Note: the PDK is modified. The flow below ran on ASAP7 with modified .lib files, in which the cells' delays, pin capacitances and power were randomly rescaled. The results are therefore not those of the original ASAP7. The other PDK files (.lef, .gds, wire RC) are unchanged.

`src/rtl/pla_sched_pkg.sv`:
```
// Shared types and sizes for the 65-pair round-robin scheduler.
package pla_sched_pkg;
  localparam int N    = 65;
  localparam int IDXW = $clog2(N);

  typedef enum logic {IDLE, GRANT} sched_state_t;
  typedef logic [N-1:0] pair_vec_t;

  function automatic pair_vec_t onehot_of(input logic [IDXW-1:0] idx);
    pair_vec_t v;
    v      = '0;
    v[idx] = 1'b1;
    return v;
  endfunction
endpackage

```
`src/rtl/pla_rr_pick.sv`:
```
// Rotating-priority first-one picker: lowest set bit at or above ptr, else lowest set bit overall.
module pla_rr_pick
  import pla_sched_pkg::*;
(
  input  pair_vec_t         vec_i,
  input  logic [IDXW-1:0]   ptr_i,
  output logic              found_o,
  output logic [IDXW-1:0]   idx_o
);
  localparam int PW = $clog2(2*N);

  pair_vec_t         hi_mask;
  logic [2*N-1:0]    dbl;
  logic [PW-1:0]     pos;
  logic [PW-1:0]     adj;

  always_comb begin
    hi_mask = '0;
    for (int i = 0; i < N; i++) hi_mask[i] = (IDXW'(i) >= ptr_i);
    // Upper copy is unmasked so the search wraps past N-1 back to 0.
    dbl = {vec_i, vec_i & hi_mask};
    pos = '0;
    for (int i = 2*N-1; i >= 0; i--) if (dbl[i]) pos = PW'(i);
    adj     = (pos >= PW'(N)) ? pos - PW'(N) : pos;
    idx_o   = adj[IDXW-1:0];
    found_o = |vec_i;
  end
endmodule

```
`src/rtl/pla_pair_rr_sched.sv`:
```
// Round-robin grant over eligible = req_i & en_i with valid/ready hold.
// Optional grant lock on handshake when PLA_SCHED_LOCK_EN is defined.
module pla_pair_rr_sched
  import pla_sched_pkg::*;
(
  input  logic              clk,
  input  logic              rst,
  input  pair_vec_t         req_i,
  input  pair_vec_t         en_i,
  output logic              any_o,
  output logic              gnt_valid_o,
  output logic [IDXW-1:0]   gnt_idx_o,
  output pair_vec_t         gnt_onehot_o,
  input  logic              gnt_ready_i
`ifdef PLA_SCHED_LOCK_EN
  ,
  input  logic              lock_i
`endif
);
  pair_vec_t         eligible;
  logic              lock_w;
  logic              hs;
  logic [IDXW-1:0]   ptr_adv, pick_ptr, pick_idx;
  logic              pick_found;

  sched_state_t      state_q, state_d;
  logic [IDXW-1:0]   ptr_q, ptr_d;
  logic              gnt_valid_q, gnt_valid_d;
  logic [IDXW-1:0]   gnt_idx_q, gnt_idx_d;
  pair_vec_t         gnt_onehot_q, gnt_onehot_d;

`ifdef PLA_SCHED_LOCK_EN
  assign lock_w = lock_i;
`else
  assign lock_w = 1'b0;
`endif

  assign eligible = req_i & en_i;
  assign any_o    = |eligible;
  assign hs       = (state_q == GRANT) && gnt_ready_i;
  assign ptr_adv  = (gnt_idx_q == IDXW'(N-1)) ? '0 : gnt_idx_q + 1'b1;
  // In GRANT the only re-arbitration is at handshake, which already uses the advanced pointer.
  assign pick_ptr = (state_q == GRANT) ? ptr_adv : ptr_q;

  pla_rr_pick u_pick (
    .vec_i   (eligible),
    .ptr_i   (pick_ptr),
    .found_o (pick_found),
    .idx_o   (pick_idx)
  );

  always_comb begin
    state_d     = state_q;
    ptr_d       = ptr_q;
    gnt_valid_d = gnt_valid_q;
    gnt_idx_d   = gnt_idx_q;
    case (state_q)
      IDLE: begin
        if (pick_found) begin
          state_d     = GRANT;
          gnt_valid_d = 1'b1;
          gnt_idx_d   = pick_idx;
        end
      end
      GRANT: begin
        if (hs && !(lock_w && eligible[gnt_idx_q])) begin
          ptr_d = ptr_adv;
          if (pick_found) begin
            gnt_idx_d = pick_idx;
          end else begin
            state_d     = IDLE;
            gnt_valid_d = 1'b0;
          end
        end
      end
      default: state_d = IDLE;
    endcase
    gnt_onehot_d = gnt_valid_d ? onehot_of(gnt_idx_d) : '0;
  end

  always_ff @(posedge clk or posedge rst) begin
    if (rst) begin
      state_q      <= IDLE;
      ptr_q        <= '0;
      gnt_valid_q  <= 1'b0;
      gnt_idx_q    <= '0;
      gnt_onehot_q <= '0;
    end else begin
      state_q      <= state_d;
      ptr_q        <= ptr_d;
      gnt_valid_q  <= gnt_valid_d;
      gnt_idx_q    <= gnt_idx_d;
      gnt_onehot_q <= gnt_onehot_d;
    end
  end

  assign gnt_valid_o  = gnt_valid_q;
  assign gnt_idx_o    = gnt_idx_q;
  assign gnt_onehot_o = gnt_onehot_q;
endmodule
```
`config.mk`:
```
export PLATFORM = asap7
export DESIGN_NAME = pla_pair_rr_sched
export DESIGN_NICKNAME = d
export VERILOG_FILES = /design/src/rtl/pla_sched_pkg.sv /design/src/rtl/pla_rr_pick.sv /design/src/rtl/pla_pair_rr_sched.sv
export SDC_FILE = /design/constraint.sdc
export NUM_CORES = 1
export LEC_CHECK = 0
export BC_NLDM_LIB_FILES = /design/modified/asap7sc7p5t_AO_RVT_FF_nldm_211120.lib /design/modified/asap7sc7p5t_INVBUF_RVT_FF_nldm_220122.lib /design/modified/asap7sc7p5t_OA_RVT_FF_nldm_211120.lib /design/modified/asap7sc7p5t_SIMPLE_RVT_FF_nldm_211120.lib /design/modified/asap7sc7p5t_SEQ_RVT_FF_nldm_220123.lib
export BUFFER_PORTS_ARGS = -buffer_cell BUFx3_ASAP7_75t_R
export CORE_UTILIZATION = 55
export CORNER = BC
export CTS_CLUSTER_DIAMETER = 8
export DETAILED_ROUTE_END_ITERATION = 16
export HOLD_SLACK_MARGIN = 5.0
export PLACE_DENSITY_LB_ADDON = 0.05
export REMOVE_ABC_BUFFERS = 1
export SYNTH_ARGS = -nofsm -noshare
export SYNTH_HDL_FRONTEND = slang
export SYNTH_SLANG_ARGS = --single-unit
```
`constraint.sdc`:
```
# times in ps, capacitances in fF
create_clock -name clk -period 1695 [get_ports clk]
set_clock_uncertainty 15 [all_clocks]
set_input_delay 339 -clock clk [delete_from_list [all_inputs] [get_ports clk]]
set_output_delay 339 -clock clk [all_outputs]
set_load 1 [all_outputs]
```
`asap7_excerpts/config.mk`:
```
# Excerpt of asap7/config.mk
# A value set with ?= is a default, which the design's own settings replace.
export DONT_USE_CELLS          = *x1p*_ASAP7* *xp*_ASAP7*
export DONT_USE_CELLS          += SDF* ICG*
export PLACE_DENSITY ?= 0.60
export MIN_ROUTING_LAYER       ?= M2
export MIN_CLK_ROUTING_LAYER   ?= M4
export MAX_ROUTING_LAYER       ?= M7
```
`asap7_excerpts/tech.lef`:
```
# Excerpt of asap7/lef/asap7_tech_1x_201209.lef
LAYER M2
  TYPE ROUTING ;
  DIRECTION HORIZONTAL ;
  WIDTH 0.018 ;
  PITCH 0.045 0.036 ;
END M2
LAYER M3
  TYPE ROUTING ;
  DIRECTION VERTICAL ;
  PITCH 0.036 ;
  WIDTH 0.018 ;
END M3
LAYER M4
  TYPE ROUTING ;
  DIRECTION HORIZONTAL ;
  PITCH 0.048 ;
  WIDTH 0.024 ;
END M4
LAYER M5
  TYPE ROUTING ;
  DIRECTION VERTICAL ;
  PITCH 0.048 ;
  WIDTH 0.024 ;
END M5
LAYER M6
  TYPE ROUTING ;
  DIRECTION HORIZONTAL ;
  PITCH 0.064 ;
  WIDTH 0.032 ;
END M6
LAYER M7
  TYPE ROUTING ;
  DIRECTION VERTICAL ;
  PITCH 0.064 ;
  WIDTH 0.032 ;
  TYPE ROUTING ;
  DIRECTION VERTICAL ;
END M7
# Excerpt of asap7/lef/asap7sc7p5t_28_R_1x_220121a.lef
SITE asap7sc7p5t
  CLASS CORE ;
  SIZE 0.054 BY 0.270 ;
END asap7sc7p5t
```
`asap7_excerpts/setRC.tcl`:
```
# Excerpt of asap7/setRC.tcl
# kohm/um and fF/um, for estimates until the routed wires are extracted.
set_layer_rc -layer M2 -resistance 4.62311E-02 -capacitance 1.84542E-01
set_layer_rc -layer M3 -resistance 3.63251E-02 -capacitance 1.53955E-01
set_layer_rc -layer M4 -resistance 2.03083E-02 -capacitance 1.89434E-01
set_layer_rc -layer M5 -resistance 1.93005E-02 -capacitance 1.71593E-01
set_layer_rc -layer M6 -resistance 1.18619E-02 -capacitance 1.76146E-01
set_layer_rc -layer M7 -resistance 1.25311E-02 -capacitance 1.47030E-01
set_wire_rc -signal -resistance 3.23151E-02 -capacitance 1.73323E-01
set_wire_rc -clock -resistance 5.13971E-02 -capacitance 1.44549E-01
```
`asap7_excerpts/modified/cells.lib`:
```
/* modified .lib (not the original values) */
/* An excerpt, not the whole library; the values are the modified ones that the flow read. Cells:
   for some kinds of gate, the type with the most total area after synthesis of run 1. Some cells of
   the worst setup path after synthesis of run 1 are included. Delay tables are given for some arcs
   of that path, cut to the rows and columns near its slews and loads. Of an arc's conditions, only
   those that set its delay on the path are kept. Further tables are examples, with their first few
   index points only. Units and nominal conditions, the same in each file, are given once. Other
   cells, attributes and tables are omitted. */
/* /design/modified/asap7sc7p5t_AO_RVT_FF_nldm_211120.lib (modified) */
library (asap7sc7p5t_AO_RVT_FF_nldm_211120) {
  delay_model : table_lookup;
  capacitive_load_unit (1,ff);
  leakage_power_unit : "1pW";
  time_unit : "1ps";
  voltage_unit : "1V";
  nom_voltage : 0.77;
  lu_table_template (delay_template_7x7_x1) {
    variable_1 : input_net_transition;
    variable_2 : total_output_net_capacitance;
  }
  power_lut_template (power_template_7x7_x1) {
    variable_1 : input_transition_time;
    variable_2 : total_output_net_capacitance;
  }
  cell (AO21x1_ASAP7_75t_R) {
    area : 0.08748;
    leakage_power () {
      value : 95.9577;
    }
    pin (Y) {
      direction : output;
      function : "(A1 * A2) + (B)";
      max_capacitance : 46.08;
      internal_power () {
        related_pin : "B";
        when : "(!A1 * !A2)";
        rise_power (power_template_7x7_x1) {
          index_1 ("5, 10");
          index_2 ("0.72, 1.44, 2.88");
          values ( \
            "0.135774, 0.142161, 0.1477", \
            "0.129254, 0.13451, 0.140244" \
          );
        }
      }
    }
    pin (A1) {
      direction : input;
      capacitance : 0.527007;
    }
    pin (A2) {
      direction : input;
      capacitance : 0.539047;
    }
    pin (B) {
      direction : input;
      capacitance : 0.539294;
    }
  }
  cell (AO221x1_ASAP7_75t_R) {
    area : 0.1458;
    pin (Y) {
      direction : output;
      function : "(A1 * A2) + (B1 * B2) + (C)";
      max_capacitance : 46.08;
      timing () {
        related_pin : "C";
        timing_sense : positive_unate;
        timing_type : combinational;
        when : "(A1 * !A2 * B1 * !B2)";
        cell_fall (delay_template_7x7_x1) {
          index_1 ("10, 20");
          index_2 ("0.72, 1.44, 2.88");
          values ( \
            "24.3134, 27.1459, 31.835", \
            "26.8027, 29.6272, 34.3237" \
          );
        }
      }
    }
    pin (A1) {
      direction : input;
      capacitance : 0.445738;
    }
    pin (A2) {
      direction : input;
      capacitance : 0.41668;
    }
    pin (B1) {
      direction : input;
      capacitance : 0.48487;
    }
    pin (B2) {
      direction : input;
      capacitance : 0.456948;
    }
    pin (C) {
      direction : input;
      capacitance : 0.45425;
    }
  }
}
/* /design/modified/asap7sc7p5t_INVBUF_RVT_FF_nldm_220122.lib (modified) */
library (asap7sc7p5t_INVBUF_RVT_FF_nldm_211120) {
  lu_table_template (delay_template_7x7_x1) {
    variable_1 : input_net_transition;
    variable_2 : total_output_net_capacitance;
  }
  cell (BUFx2_ASAP7_75t_R) {
    area : 0.0729;
    leakage_power () {
      value : 63.4944;
    }
    pin (Y) {
      direction : output;
      function : "A";
      max_capacitance : 92.16;
      timing () {
        related_pin : "A";
        timing_sense : positive_unate;
        timing_type : combinational;
        cell_fall (delay_template_7x7_x1) {
          index_1 ("5, 10, 20");
          index_2 ("2.88, 5.76, 11.52");
          values ( \
            "12.9526, 16.1194, 21.8813", \
            "14.3134, 17.456, 23.2161", \
            "16.9149, 20.0597, 25.7848" \
          );
        }
      }
    }
    pin (A) {
      direction : input;
      capacitance : 0.623205;
    }
  }
  cell (INVx1_ASAP7_75t_R) {
    area : 0.04374;
    leakage_power () {
      value : 18.2651;
    }
    pin (Y) {
      direction : output;
      function : "!A";
      max_capacitance : 46.08;
      timing () {
        related_pin : "A";
        timing_sense : negative_unate;
        timing_type : combinational;
        cell_fall (delay_template_7x7_x1) {
          index_1 ("5, 10, 20");
          index_2 ("0.72, 1.44");
          values ( \
            "3.94259, 5.35818", \
            "4.96476, 6.66684", \
            "6.25078, 8.53457" \
          );
        }
      }
    }
    pin (A) {
      direction : input;
      capacitance : 0.55381;
    }
  }
}
/* /design/modified/asap7sc7p5t_OA_RVT_FF_nldm_211120.lib (modified) */
library (asap7sc7p5t_OA_RVT_FF_nldm_211120) {
  lu_table_template (delay_template_7x7_x1) {
    variable_1 : input_net_transition;
    variable_2 : total_output_net_capacitance;
  }
  cell (OA21x2_ASAP7_75t_R) {
    area : 0.10206;
    leakage_power () {
      value : 86.4269;
    }
    pin (Y) {
      direction : output;
      function : "(A1 * B) + (A2 * B)";
      max_capacitance : 92.16;
      timing () {
        related_pin : "A1";
        timing_sense : positive_unate;
        timing_type : combinational;
        cell_rise (delay_template_7x7_x1) {
          index_1 ("5, 10, 20");
          index_2 ("1.44, 2.88, 5.76");
          values ( \
            "17.3581, 20.1666, 24.9774", \
            "18.9801, 21.7892, 26.5962", \
            "22.0898, 24.87, 29.6672" \
          );
        }
      }
    }
    pin (A1) {
      direction : input;
      capacitance : 0.655458;
    }
    pin (A2) {
      direction : input;
      capacitance : 0.687399;
    }
    pin (B) {
      direction : input;
      capacitance : 0.6745;
    }
  }
}
/* /design/modified/asap7sc7p5t_SIMPLE_RVT_FF_nldm_211120.lib (modified) */
library (asap7sc7p5t_SIMPLE_RVT_FF_nldm_250407) {
  lu_table_template (delay_template_7x7) {
    variable_1 : input_net_transition;
    variable_2 : total_output_net_capacitance;
  }
  power_lut_template (power_template_7x7) {
    variable_1 : input_transition_time;
    variable_2 : total_output_net_capacitance;
  }
  cell (AND2x2_ASAP7_75t_R) {
    area : 0.08748;
    cell_leakage_power : 89.5617;
    leakage_power () {
      value : 89.5617;
    }
    pin (Y) {
      direction : output;
      function : "(A * B)";
      max_capacitance : 92.16;
      timing () {
        related_pin : "A";
        timing_sense : positive_unate;
        timing_type : combinational;
        cell_fall (delay_template_7x7) {
          index_1 ("5, 10, 20");
          index_2 ("2.88, 5.76");
          values ( \
            "15.6815, 19.2099", \
            "17.2464, 20.779", \
            "20.3073, 23.8436" \
          );
        }
      }
      internal_power () {
        related_pin : "B";
        rise_power (power_template_7x7) {
          index_1 ("5, 10, 20");
          index_2 ("1.44, 2.88");
          values ( \
            "0.525501, 0.54305", \
            "0.517555, 0.532894", \
            "0.507555, 0.517043" \
          );
        }
      }
    }
    pin (A) {
      direction : input;
      capacitance : 0.503319;
    }
    pin (B) {
      direction : input;
      capacitance : 0.51354;
    }
  }
  cell (NAND2x1_ASAP7_75t_R) {
    area : 0.08748;
    cell_leakage_power : 42.3532;
    leakage_power () {
      value : 42.3532;
    }
    pin (Y) {
      direction : output;
      function : "(!A) + (!B)";
      max_capacitance : 46.08;
      timing () {
        related_pin : "A";
        timing_sense : negative_unate;
        timing_type : combinational;
        cell_rise (delay_template_7x7) {
          index_1 ("5, 10, 20");
          index_2 ("0.72, 1.44");
          values ( \
            "5.27336, 6.6349", \
            "6.38791, 7.75758", \
            "8.36012, 9.98981" \
          );
        }
      }
    }
    pin (A) {
      direction : input;
      capacitance : 1.19767;
    }
    pin (B) {
      direction : input;
      capacitance : 1.19941;
    }
  }
  cell (NOR2x1_ASAP7_75t_R) {
    area : 0.08748;
    cell_leakage_power : 35.3221;
    leakage_power () {
      value : 35.3221;
    }
    pin (Y) {
      direction : output;
      function : "(!A * !B)";
      max_capacitance : 46.08;
    }
    pin (A) {
      direction : input;
      capacitance : 1.15481;
    }
    pin (B) {
      direction : input;
      capacitance : 1.17044;
    }
  }
  cell (NOR3x1_ASAP7_75t_R) {
    area : 0.16038;
    pin (Y) {
      direction : output;
      function : "(!A * !B * !C)";
      max_capacitance : 46.08;
      timing () {
        related_pin : "C";
        timing_sense : negative_unate;
        timing_type : combinational;
        cell_rise (delay_template_7x7) {
          index_1 ("20, 40");
          index_2 ("0.72, 1.44, 2.88");
          values ( \
            "10.1113, 12.0244, 15.5931", \
            "11.8167, 13.9927, 17.9562" \
          );
        }
      }
    }
    pin (A) {
      direction : input;
      capacitance : 1.52134;
    }
    pin (B) {
      direction : input;
      capacitance : 1.48028;
    }
    pin (C) {
      direction : input;
      capacitance : 1.43863;
    }
  }
  cell (OR2x2_ASAP7_75t_R) {
    area : 0.08748;
    cell_leakage_power : 82.2352;
    leakage_power () {
      value : 82.2352;
    }
    pin (Y) {
      direction : output;
      function : "(A) + (B)";
      max_capacitance : 92.16;
    }
    pin (A) {
      direction : input;
      capacitance : 0.568378;
    }
    pin (B) {
      direction : input;
      capacitance : 0.566322;
    }
  }
  cell (OR3x1_ASAP7_75t_R) {
    area : 0.08748;
    pin (Y) {
      direction : output;
      function : "(A) + (B) + (C)";
      max_capacitance : 46.08;
      timing () {
        related_pin : "A";
        timing_sense : positive_unate;
        timing_type : combinational;
        cell_fall (delay_template_7x7) {
          index_1 ("10, 20");
          index_2 ("1.44, 2.88, 5.76");
          values ( \
            "27.2317, 32.5563, 41.7941", \
            "30.7896, 36.1144, 45.3561" \
          );
        }
      }
    }
    pin (A) {
      direction : input;
      capacitance : 0.647158;
    }
    pin (B) {
      direction : input;
      capacitance : 0.607055;
    }
    pin (C) {
      direction : input;
      capacitance : 0.639805;
    }
  }
  cell (TIEHIx1_ASAP7_75t_R) {
    area : 0.04374;
    cell_leakage_power : 0.821604;
    leakage_power () {
      value : 0.821604;
    }
    pin (H) {
      direction : output;
      function : "1";
    }
  }
  cell (XNOR2x2_ASAP7_75t_R) {
    area : 0.16038;
    cell_leakage_power : 103.425;
    leakage_power () {
      value : 103.425;
    }
    pin (Y) {
      direction : output;
      function : "(A * B) + (!A * !B)";
      max_capacitance : 92.16;
      timing () {
        related_pin : "A";
        timing_sense : non_unate;
        timing_type : combinational;
        cell_rise (delay_template_7x7) {
          index_1 ("5, 10, 20");
          index_2 ("1.44, 2.88");
          values ( \
            "21.3574, 23.6928", \
            "22.5474, 24.8884", \
            "24.6303, 26.9683" \
          );
        }
      }
    }
    pin (A) {
      direction : input;
      capacitance : 1.01731;
    }
    pin (B) {
      direction : input;
      capacitance : 0.95348;
    }
  }
}
/* /design/modified/asap7sc7p5t_SEQ_RVT_FF_nldm_220123.lib (modified) */
library (asap7sc7p5t_SEQ_RVT_FF_nldm_220123) {
  lu_table_template (delay_template_7x7) {
    variable_1 : input_net_transition;
    variable_2 : total_output_net_capacitance;
  }
  power_lut_template (passive_power_template_7x1) {
    variable_1 : input_transition_time;
  }
  cell (DFFASRHQNx1_ASAP7_75t_R) {
    area : 0.37908;
    leakage_power () {
      value : 144.91;
    }
    pin (QN) {
      direction : output;
      function : "IQN";
      max_capacitance : 46.08;
      timing () {
        related_pin : "CLK";
        timing_sense : non_unate;
        timing_type : rising_edge;
        cell_rise (delay_template_7x7) {
          index_1 ("5, 10, 20");
          index_2 ("0.72, 1.44");
          values ( \
            "44.3327, 48.571", \
            "46.1508, 50.4012", \
            "49.4002, 53.651" \
          );
        }
      }
    }
    pin (CLK) {
      direction : input;
      capacitance : 0.503152;
      internal_power () {
        when : "(!D * !RESETN * !SETN * !QN)";
        rise_power (passive_power_template_7x1) {
          index_1 ("5, 10");
          values ( \
            "0.364605, 0.359329" \
          );
        }
      }
    }
    pin (D) {
      direction : input;
      capacitance : 0.623429;
    }
    pin (RESETN) {
      direction : input;
      capacitance : 0.802909;
    }
    pin (SETN) {
      direction : input;
      capacitance : 1.16446;
    }
    ff (IQN,IQNN) {
      clear : "!SETN";
      clocked_on : "CLK";
      next_state : "!D";
      preset : "!RESETN";
    }
  }
}
```
(results with the modified .lib)
Cells and area after synthesis of run 1, for the excerpt's cell types
{ "synth_cells_by_type": {"columns": ["cell_type", "count", "area_um2"], "rows": [
  ["DFFASRHQNx1", 81, 30.705],
  ["AND2x2", 101, 8.835],
  ["AO21x1", 76, 6.648],
  ["INVx1", 146, 6.386],
  ["NAND2x1", 71, 6.211],
  ["OA21x2", 41, 4.184],
  ["NOR2x1", 35, 3.062],
  ["OR2x2", 32, 2.799],
  ["OR3x1", 32, 2.799],
  ["AO221x1", 14, 2.041],
  ["BUFx2", 18, 1.312],
  ["NOR3x1", 5, 0.802],
  ["XNOR2x2", 5, 0.802],
  ["TIEHIx1", 1, 0.044],
  ["other types (27)", 260, 28.300],
  ["total", 918, 104.932]
]} }

Cell delays on the worst setup path before layout of run 1
Ideal clock, no wire load.
{ "synth_path_start": {"path_type": "input -> output", "port_arrival_ps": 339.0} }
{ "synth_arcs": {"columns": ["cell_type", "pins", "edge_in_out", "in_slew_ps", "output_load_fF", "arc_delay_ps", "t_out_ps"], "rows": [
  ["AND2x2", "A->Y", "fall->fall", 0.0, 3.88, 15.3, 354.3],
  ["AO21x1", "B->Y", "fall->fall", 12.0, 1.76, 21.5, 375.9],
  ["OR3x1", "A->Y", "fall->fall", 13.3, 1.62, 29.1, 404.9],
  ["OR2x2", "A->Y", "fall->fall", 16.2, 1.21, 23.5, 428.4],
  ["OR5x1", "A->Y", "fall->fall", 9.4, 1.10, 34.2, 462.7],
  ["OR4x1", "A->Y", "fall->fall", 16.8, 2.09, 37.0, 499.6],
  ["NOR3x1", "C->Y", "fall->rise", 21.1, 1.13, 11.3, 511.0],
  ["INVx1", "A->Y", "rise->fall", 14.1, 1.21, 6.8, 517.8],
  ["OR5x1", "A->Y", "fall->fall", 8.1, 1.06, 33.7, 551.4],
  ["AO221x1", "C->Y", "fall->fall", 16.5, 0.62, 25.6, 577.0],
  ["BUFx2", "A->Y", "fall->fall", 9.2, 5.46, 16.9, 593.9]
]} }
{ "synth_capture": {"arrival_time_ps": 593.9, "required_ps": 1341.0, "path_slack_ps": 747.1} }

(results with the modified .lib)
==> flow_summary.toml, run 1 <==
[cells_and_area]
antenna_cells_inserted = 0
drive_above_1_share_pct = 37.0
utilization_pct = 69.8
fill_cells = 1117
final_net_count = 1327
synthToLayoutAreaGrowth_pct = 23.6

[logic_synthesis]
synth_top_area_share_pct = 29.3
yosysTopAreaCell = "DFFASRHQNx1"
synthesis.area_um2 = 105
synthFlopType = "DFFASRHQNx1"
synth_cells = 918
yosys_register_bits = 81
seq_area_frac_synth_pct = 29.3
synth_warnings = 1
ys_async_sr_fraction_pct = 100
synth.area.top_cells = "DFFASRHQNx1 29%, AND2x2 8.4%, AND3x1 7.0%, AO21x1 6.3%, INVx1 6.1%"
synth_cell_type_count = 41
avgSynthCellArea_um2 = 0.114

[clock_network]
cts_tree = "built"
post_cts.resized_instances = 0
cts_sinks = 81
clk_latency_ps = 40
htree_levels = 3
cts-root-buf = "BUFx4"
clockBufferDepth = 2
post-cts-setup-buffer-count = 0
hold_buffers = 0
cts_buffers = 9
clk_pin_slew_ps = 16

[outcome]
status = "complete, no violations"

[global_route]
grt_pass1_wl_mm = 4.15
grt_usage_pct = 12.9
grt_max_degree = 82
grt_pass1_vias = 8868
gr-total-overflow = 0

[floorplanning]
die_w_um = 15.8
ios = 207
chipHeight_um = 15.8
die_area_um2 = 250
rows = 50
initial_utilization_pct = 56.4
core_um2 = 186

[worst_setup_path]
reg2reg_depth = 25
critPathLaunchType = "input port"
ff2ff_setup_slack_ps = 936
crit_type = "in -> out"
r2r-start = "gnt_idx_o[1]"
critPathMaxStageDelay_ps = 43
rr_endpoint = "gnt_onehot_o[64]"
crit_slowest_cell = "AO221x1"
critPathMaxFanout = 8
crit_chain = "BUFx3 > AND2x2 > AO21x1 > OR3x1 > OR2x2 > OR5x1 > OR4x1 > NOR3x1 > INVx1 > OR5x1 > AO221x1 > BUFx3"
cp.arrival_ps = 639
setup.worst_path.end_class = "primary output"
cp.required_ps = 1341

[power_and_ir_drop]
power_uw = 467
ir_worst_vdd_uv = 1360
p_per_area_nw_per_um2 = 3600
cellLeakagePower_nw = 62.7

[timing]
tightest_slew_ps = 232
finalCritPeriodShare_pct = 58.6
min_period_ps = 993
hold_viol_final = 0
tns_ps = 0
rsz0062_at_grt = "false"
fmax_ghz = 1.01
slew_viol_final = 0
slew_headroom_pct = 27.4
final-setup-viol-count = 0

[route]
drc = 0
dr.pass1.iters = 4
drt_wl_total_mm = 2.69
detail-route-antenna-nets = 0
drt_iter0_markers = 258
wl_per_cell_um = 2.07
viasPerCell = 7.25
vias = 9414

[min_path]
hp-class = "reg -> reg"
hold_depth = 2
hold_start = "ptr_q[2]"
worstHoldEndpoint = "ptr_q[2]"

[run]
max_cap_viol_count = 0

[placed_design]
gp_congestion = 0.633
dp.final_hpwl_mm = 2.22
io_buffers = 206
==> cell usage after synthesis, types with 8 or more instances <==
library cell / instances
AO32x1: 12
AOI22x1: 9
OA211x2: 27
AO22x1: 10
AND2x2: 101
AO21x1: 76
NOR2x1: 35
OR5x1: 8
BUFx2: 18
AOI21x1: 18
OR3x1: 32
OA21x2: 41
OAI21x1: 16
AND4x1: 24
INVx1: 146
DFFASRHQNx1: 81
AND3x1: 84
OR4x1: 21
NAND2x1: 71
AO221x1: 14
OR2x2: 32
==> worst max-delay path: cells and delay by family <==
family / cells / cell delay (ps)
AND/OR/NAND/NOR: 7 / 197
buffers and inverters: 3 / 33
AO/OA/AOI/OAI: 2 / 67
==> metrics by stage <==
stage	std cells	instance area, um^2	setup slack, ps	hold slack (ps)
after floorplan	977	107	749	36.7
after global placement	1283	128	704	37.5
after detailed placement	1283	128	702	38.1
after CTS	1299	130	702	38.3
after global routing	1299	130	693	39.2
final	1299	130	702	38.6
==> registers in the layout, summed over array words and instances (netlist names) <==
register and cells:
gnt_onehot_o 65, ptr_q 7, gnt_idx_o 7, state_q 1, gnt_valid_o 1
==> report_power, final <==
| part | internal [mW] | switching [mW] | total (mW) |
|---|---|---|---|
| Clock | 0.0204 | 0.0264 | 0.0468 |
| Sequential | 0.0566 | 0.00526 | 0.0619 |
| Combinational | 0.169 | 0.190 | 0.359 |
| Total | 0.246 | 0.221 | 0.467 |
==> cells in the final DEF, fill, tap and decap left out, types with 2 or more instances in the layout <==
| cell | synthesis | routed |
|---|---|---|
| AO32x1 | 12 | 12 |
| AND4x1 | 24 | 24 |
| OA211x2 | 27 | 27 |
| INVx1 | 146 | 146 |
| AND5x1 | 5 | 5 |
| AND2x2 | 101 | 101 |
| OR5x1 | 8 | 8 |
| AO221x1 | 14 | 14 |
| INVx5 | 0 | 2 |
| AOI211x1 | 2 | 2 |
| DFFASRHQNx1 | 81 | 81 |
| TIEHIx1 | 1 | 81 |
| AO21x1 | 76 | 76 |
| AND3x1 | 84 | 84 |
| INVx2 | 2 | 3 |
| OAI21x1 | 16 | 16 |
| OR4x1 | 21 | 21 |
| AOI21x1 | 18 | 18 |
| NAND3x1 | 3 | 3 |
| NAND2x1 | 71 | 71 |
| XNOR2x2 | 5 | 5 |
| OA21x2 | 41 | 41 |
| BUFx3 | 2 | 206 |
| OR2x2 | 32 | 32 |
| AOI22x1 | 9 | 9 |
| AO222x2 | 5 | 5 |
| AO22x1 | 10 | 10 |
| BUFx4 | 0 | 9 |
| NOR3x1 | 5 | 5 |
| AND3x2 | 2 | 2 |
| OR3x1 | 32 | 32 |
| NOR2x1 | 35 | 35 |
==> routing by layer <==
metal	vias up	wire length, um	global-route usage (%)
M7	-	0	0
M3	677	1340	27.3
M1	3668	-	-
M2	4907	840	25.7
M6	0	0	0
M4	162	315	4.15
M5	0	194	5.78
==> worst max path at each step <==
stage	startpoint	end	slack (ps)	depth (start not counted)
detailed placement	req_i[19]	any_o	702	12
CTS	req_i[19]	any_o	702	12
finish	req_i[19]	any_o	702	12
floorplan	req_i[19]	any_o	749	10
global route	req_i[19]	any_o	693	12
global placement	req_i[19]	any_o	704	12
==> cells by family (layout without fill, tap and decap cells) <==
| logic type | Yosys count | count (layout) | share of synthesized area (%) |
|---|---|---|---|
| buffers and inverters | 169 | 370 | 7.75 |
| and+or+nand+nor | 425 | 425 | 37.1 |
| AOI/OAI and AO/OA | 235 | 235 | 24.8 |
| xor gates and xnor gates | 7 | 7 | 1.08 |
| other | 1 | 81 | 0.0417 |
| DFF | 81 | 81 | 29.3 |
==> cell type report <==
type                    instances  area, um^2  area share [%]
clock inverters                 6       0.773           0.596
inverters                     148        6.52            5.03
well taps                     100        2.92            2.25
clock buffers                  10        1.15           0.888
flip-flops and latches         81        30.7            23.7
multi-input cells             667        66.0            50.9
repair buffers                206        18.0            13.9
tie cells                      81        3.54            2.73
Note: power is estimated with default switching activity, not from simulation.
==> run 2: changes to the inputs <==
--- a/config.mk
+++ b/config.mk
@@ -5,6 +5,7 @@
 export SDC_FILE = /design/constraint.sdc
 export NUM_CORES = 1
 export LEC_CHECK = 0
+export ABC_AREA = 1
 export BC_NLDM_LIB_FILES = /design/modified/asap7sc7p5t_AO_RVT_FF_nldm_211120.lib /design/modified/asap7sc7p5t_INVBUF_RVT_FF_nldm_220122.lib /design/modified/asap7sc7p5t_OA_RVT_FF_nldm_211120.lib /design/modified/asap7sc7p5t_SIMPLE_RVT_FF_nldm_211120.lib /design/modified/asap7sc7p5t_SEQ_RVT_FF_nldm_220123.lib
 export BUFFER_PORTS_ARGS = -buffer_cell BUFx3_ASAP7_75t_R
 export CORE_UTILIZATION = 55
==> constraint.sdc (replaced) <==
# times in ps, capacitances in fF
create_clock -name clk -period 1005 [get_ports clk]
set_clock_uncertainty 15 [all_clocks]
set_input_delay 201 -clock clk [delete_from_list [all_inputs] [get_ports clk]]
set_output_delay 201 -clock clk [all_outputs]
set_load 1 [all_outputs]
(results with the modified .lib)
==> run 2 against run 1 <==
- final area up 5.9%
- synthesized area rose by 6.4%
- global-route usage decreased by 1.2 points
- sequential cell count is the same
- total power rose by 50%
- synthesized cell count up 15%
- final cell count rose by 12%
- combinational power grew 44%
- sequential share of layout area decreased by 1.3 points
- first-iteration DRC count is 52% lower
- utilization fell by 0.88 points
- count of clock-buffer cells in the layout did not move
==> flow_summary.toml, run 2 <==
[outcome]
status = "complete, no violations"

[logic_synthesis]
synthFlopType = "DFFASRHQNx1"
yosysTopAreaCell = "DFFASRHQNx1"
synth.area.top_cells = "DFFASRHQNx1 27%, NAND2x1 24%, NOR2x1 9.3%, INVx1 8.6%, AO21x1 6.6%"
yosys_register_bits = 81
synth_top_area_share_pct = 27.5
ys_async_sr_fraction_pct = 100
yosysMostFrequentCell = "NAND2x1"
synth_cell_type_count = 35
synth_warnings = 1
synth_common_cells = "304 x NAND2x1, 220 x INVx1, 119 x NOR2x1"
seq_area_frac_synth_pct = 27.5
synth_cells = 1055
synthesis.area_um2 = 112
avgSynthCellArea_um2 = 0.106

[global_route]
gr-total-overflow = 0
grt_pass1_wl_mm = 3.98
grt_pass1_vias = 8577
grt_usage_pct = 11.7
grt_max_degree = 82

[worst_setup_path]
crit_slowest_cell = "AOI21x1"
cp.required_ps = 1013
crit_top_cell = "NAND2x1"
critPathMaxStageDelay_ps = 31
reg2reg_depth = 79
crit_type = "in -> reg"
critPathLaunchType = "input port"
setup.worst_path.end_class = "register"
critPathMaxFanout = 8
cp.arrival_ps = 971
crit_family = "simple AND/OR/NAND/NOR gates"
cp_num_cells = 123
crit_buf_inv = 2

[placed_design]
gp_congestion = 0.627
dp.final_hpwl_mm = 2.22
io_buffers = 206

[route]
drt_iter0_markers = 125
drt_wl_total_mm = 2.56
detail-route-antenna-nets = 0
drc = 0
vias = 9168
viasPerCell = 6.33
dr.pass1.iters = 4
wl_per_cell_um = 1.77

[clock_network]
cts_tree = "built"
clk_latency_ps = 42
cts-root-buf = "BUFx4"
hold_buffers = 0
cts_buffers = 9
clk_pin_slew_ps = 16
cts_sinks = 81
post_cts.resized_instances = 0
post-cts-setup-buffer-count = 0
clockBufferDepth = 2
htree_levels = 3

[cells_and_area]
final_cell_mix = "304 x NAND2x1, 219 x INVx1, 207 x BUFx3"
largest_reg_flops = 65
drive_above_1_share_pct = 24.4
multi_input_area_um2 = 69.8
synthToLayoutAreaGrowth_pct = 23.0
fill_cells = 1241
seqCellArea_um2 = 30.7
antenna_cells_inserted = 0
final_net_count = 1473
final_common_cell = "NAND2x1"

[timing]
slew_viol_final = 0
slew_headroom_pct = 17.5
rsz0062_at_grt = "false"
final-setup-viol-count = 0
hold_viol_final = 0
tightest_slew_ps = 264
min_period_ps = 964
tns_ps = 0
fmax_ghz = 1.04
finalCritPeriodShare_pct = 95.9

[run]
max_cap_viol_count = 0

[power_and_ir_drop]
cellLeakagePower_nw = 58.2
power_uw = 703
ir_worst_vdd_uv = 2020
p_per_area_nw_per_um2 = 5120

[floorplanning]
die_area_um2 = 264
chipHeight_um = 16.2
die_w_um = 16.2
ios = 207
rows = 52
core_um2 = 199
initial_utilization_pct = 56.0

[min_path]
hold_depth = 2
hp-class = "reg -> reg"
run 2: cell count changes in the layout (fill, tap and decap cells not counted), moves of 14 or more:
cell and change:
AND2x2 -63, AND3x1 -37, AND4x1 -16, INVx1 +73, NAND2x1 +233, NAND3x1 +14
NOR2x1 +84, OA211x2 -24, OA21x2 -26, OR2x2 -25, OR3x1 -31, OR4x1 -14
run 2: cells by family (layout without fill, tap and decap cells):
group / Yosys count / after routing / synth area share [%]
other cells: 1 / 81 / 0.0392
simple gates: 596 / 596 / 50.0
xor+xnor: 4 / 4 / 0.574
buf+inv: 238 / 448 / 9.96
flops: 81 / 81 / 27.5
compound gates: 135 / 135 / 11.9
run 2: metal layers:
layer,wire [um],vias up,track usage [%]
M1,-,3735,-
M2,850,4774,23.4
M3,1330,545,26.0
M4,256,114,3.10
M5,127,0,3.91
M6,0,0,0
M7,0,-,0
run 2: final timing paths:
path / startpoint / end / slack (ps)
worst max-delay path: en_i[64] / gnt_onehot_o[12] / 41
worst min-delay path: ptr_q[1] / ptr_q[1] / 43
worst max register to register: state_q / gnt_onehot_o[17] / 200
worst min register to register: ptr_q[1] / ptr_q[1] / 43
max in group asynchronous: rst / gnt_onehot_o[58] / 734
min in group asynchronous: rst / gnt_onehot_o[32] / 163
run 2: layout make-up:
| type | count | share of cell area (%) |
|---|---|---|
| Clock inverter | 6 | 0.764 |
| Tie cell | 81 | 2.58 |
| Multi-Input combinational cell | 735 | 50.8 |
| Sequential cell | 81 | 22.4 |
| Clock buffer | 10 | 0.839 |
| Timing Repair Buffer | 207 | 13.2 |
| Inverter | 225 | 7.24 |
| Tap cell | 104 | 2.21 |
run 2: where the power goes:
part / total (mW) / switching [mW] / internal (mW)
Clock: 0.0827 / 0.0471 / 0.0356
Sequential: 0.102 / 0.00914 / 0.0930
Combinational: 0.518 / 0.335 / 0.183
Total: 0.703 / 0.391 / 0.312
run 2: tightest hold or removal path: stages (launching register included):
cell and delay, ps:
DFFASRHQNx1 52, INVx1 6, AO21x1 16
run 2: stage by stage:
step,utilization (%),area (um^2),cells,hold slack (ps),setup slack [ps]
after floorplan,-,114,1122,38.8,59.7
after global placement,67.8,135,1433,41.1,18.9
after detailed placement,67.8,135,1433,40.7,9.57
after CTS,68.9,137,1449,41.6,50.5
after global routing,68.9,137,1449,44.7,7.35
final,68.9,137,1449,42.5,41.5
==> run 3: changes to the inputs <==
--- a/config.mk
+++ b/config.mk
@@ -15,6 +15,7 @@
 export HOLD_SLACK_MARGIN = 5.0
 export PLACE_DENSITY_LB_ADDON = 0.05
 export REMOVE_ABC_BUFFERS = 1
+export SETUP_SLACK_MARGIN = 50.0
 export SYNTH_ARGS = -nofsm -noshare
 export SYNTH_HDL_FRONTEND = slang
 export SYNTH_SLANG_ARGS = --single-unit
==> constraint.sdc (replaced) <==
# times in ps, capacitances in fF
create_clock -name clk -period 1160 [get_ports clk]
set_clock_uncertainty 15 [all_clocks]
set_input_delay 232 -clock clk [delete_from_list [all_inputs] [get_ports clk]]
set_output_delay 232 -clock clk [all_outputs]
set_load 1 [all_outputs]
(results with the modified .lib)
==> run 3 against run 2 <==
- setup slack better by 120 ps
- global-route usage rose by 0.14 points
- sequential cell count unchanged
- total power shrank 13%
- sequential share of layout area barely moved
- utilization increased by 0.11 points
- sequential power down 13%
- clock power fell by 10%
- wire length rose by 0.86%
- critical endpoint is now gnt_onehot_o[35]
- die area unchanged
- largest cell class unchanged
==> flow_summary.toml, run 3 (same netlist as run 2, synthesis figures left out) <==
[worst_setup_path]
cp.arrival_ps = 1006
r2r-start = "state_q"
crit_top_cell = "NAND2x1"
critPathMaxFanout = 8
critPathMaxStageDelay_ps = 36
reg2reg_depth = 80
setup.worst_path.end_class = "register"
crit_slowest_cell = "AOI21x1"
critPathLaunchType = "input port"
rr_endpoint = "gnt_onehot_o[35]"
cp.required_ps = 1168
crit_type = "in -> reg"
ff2ff_setup_slack_ps = 351

[clock_network]
cts_buffers = 9
cts_sinks = 81
htree_levels = 3
hold_buffers = 0
clockBufferDepth = 2
post-cts-setup-buffer-count = 0
clk_pin_slew_ps = 18
cts_tree = "built"
cts-root-buf = "BUFx4"
clk_latency_ps = 41
post_cts.resized_instances = 0

[timing]
hold_viol_final = 0
rsz0062_at_grt = "false"
finalCritPeriodShare_pct = 86.1
slew_viol_final = 0
final-setup-viol-count = 0
fin_ws_ps = 162
fmax_ghz = 1.00
tightest_slew_ps = 256
min_period_ps = 998
slew_headroom_pct = 20.0
tns_ps = 0

[global_route]
m2_usage_pct = 24.1
use_m4_pct = 3.07
top_usage_layer = "M3"
grt_pass1_wl_mm = 4.06
grt_pass1_vias = 8776
grt_usage_pct = 11.8
m3_usage_pct = 26.0
gr-total-overflow = 0
grt_max_degree = 82

[power_and_ir_drop]
power_uw = 611
p_per_area_nw_per_um2 = 4450
cellLeakagePower_nw = 58.2
ir_worst_vdd_uv = 1970

[route]
drt_iter0_markers = 118
vias = 9246
wl_per_cell_um = 1.78
detail-route-antenna-nets = 0
drc = 0
routed-wl-m4_um = 284
dr_wl_m3_mm = 1.33
drt-m2-wl_um = 835
drt_wl_total_mm = 2.58
viasPerCell = 6.39
dr.pass1.iters = 4

[floorplanning]
initial_utilization_pct = 56.0
core_um2 = 199
die_w_um = 16.2
die_area_um2 = 264
ios = 207
rows = 52
chipHeight_um = 16.2

[min_path]
hold_start = "ptr_q[1]"
worstHoldEndpoint = "ptr_q[1]"
hold_depth = 2
hp-class = "reg -> reg"

[placed_design]
io_buffers = 206
dp.final_hpwl_mm = 2.23
preCtsSetupSlack_ps = 131
gp_congestion = 0.604

[cells_and_area]
final_cell_mix = "304 x NAND2x1, 219 x INVx1, 206 x BUFx3"
largest_reg_flops = 65
antenna_cells_inserted = 0
final_common_cell = "NAND2x1"
drive_above_1_share_pct = 24.3
synthToLayoutAreaGrowth_pct = 23.2
final_net_count = 1472

[run]
max_cap_viol_count = 0

[outcome]
status = "complete, no violations"
==> run 3: per-stage QoR <==
step	util, %	hold WS [ps]	area (um^2)	instances
finish	69.0	41.1	138	1448
global route	69.0	43.1	138	1448
CTS	69.0	41.2	138	1448
detailed placement	67.7	40.4	135	1432
global placement	67.7	40.9	135	1432
floorplan	-	38.8	114	1122
==> run 3: final cells by class <==
class	instances	area, um^2
tie	81	3.54
clock buffer	11	1.33
timing repair buffer	206	18.0
sequential	81	30.7
inverter	225	9.94
tap	104	3.03
fill	1222	61.8
multi-input combinational	735	69.8
clock inverter	5	1.18
==> run 3: critical path: cells and delay by family <==
family | cells | cell delay (ps)
AND/OR/NAND/NOR | 118 | 679
buffers and inverters | 3 | 24
AO/OA/AOI/OAI | 2 | 51
==> run 3: worst max path at each step <==
stage               startpoint  cells after the start                to
global route          en_i[64]                    123  gnt_onehot_o[38]
CTS                  req_i[64]                    123  gnt_onehot_o[35]
finish                en_i[64]                    123  gnt_onehot_o[35]
floorplan            req_i[64]                    122  gnt_onehot_o[57]
detailed placement   req_i[64]                    123  gnt_onehot_o[35]
global placement     req_i[64]                    123  gnt_onehot_o[38]
==> run 3: power by group <==
part | switching (mW) | internal, mW | leakage [nW]
sequential | 0.00834 | 0.0805 | 6.28
clock | 0.0399 | 0.0344 | 1.06
combinational | 0.290 | 0.159 | 50.9
total | 0.338 | 0.274 | 58.2
==> run 3: per-layer routing <==
metal  up-vias  part of all wire, %
M7           -                    0
M6           0                    0
M5           0                  5.3
M4         132                   11
M3         613                   51
M2        4769                   32
M1        3732                    -
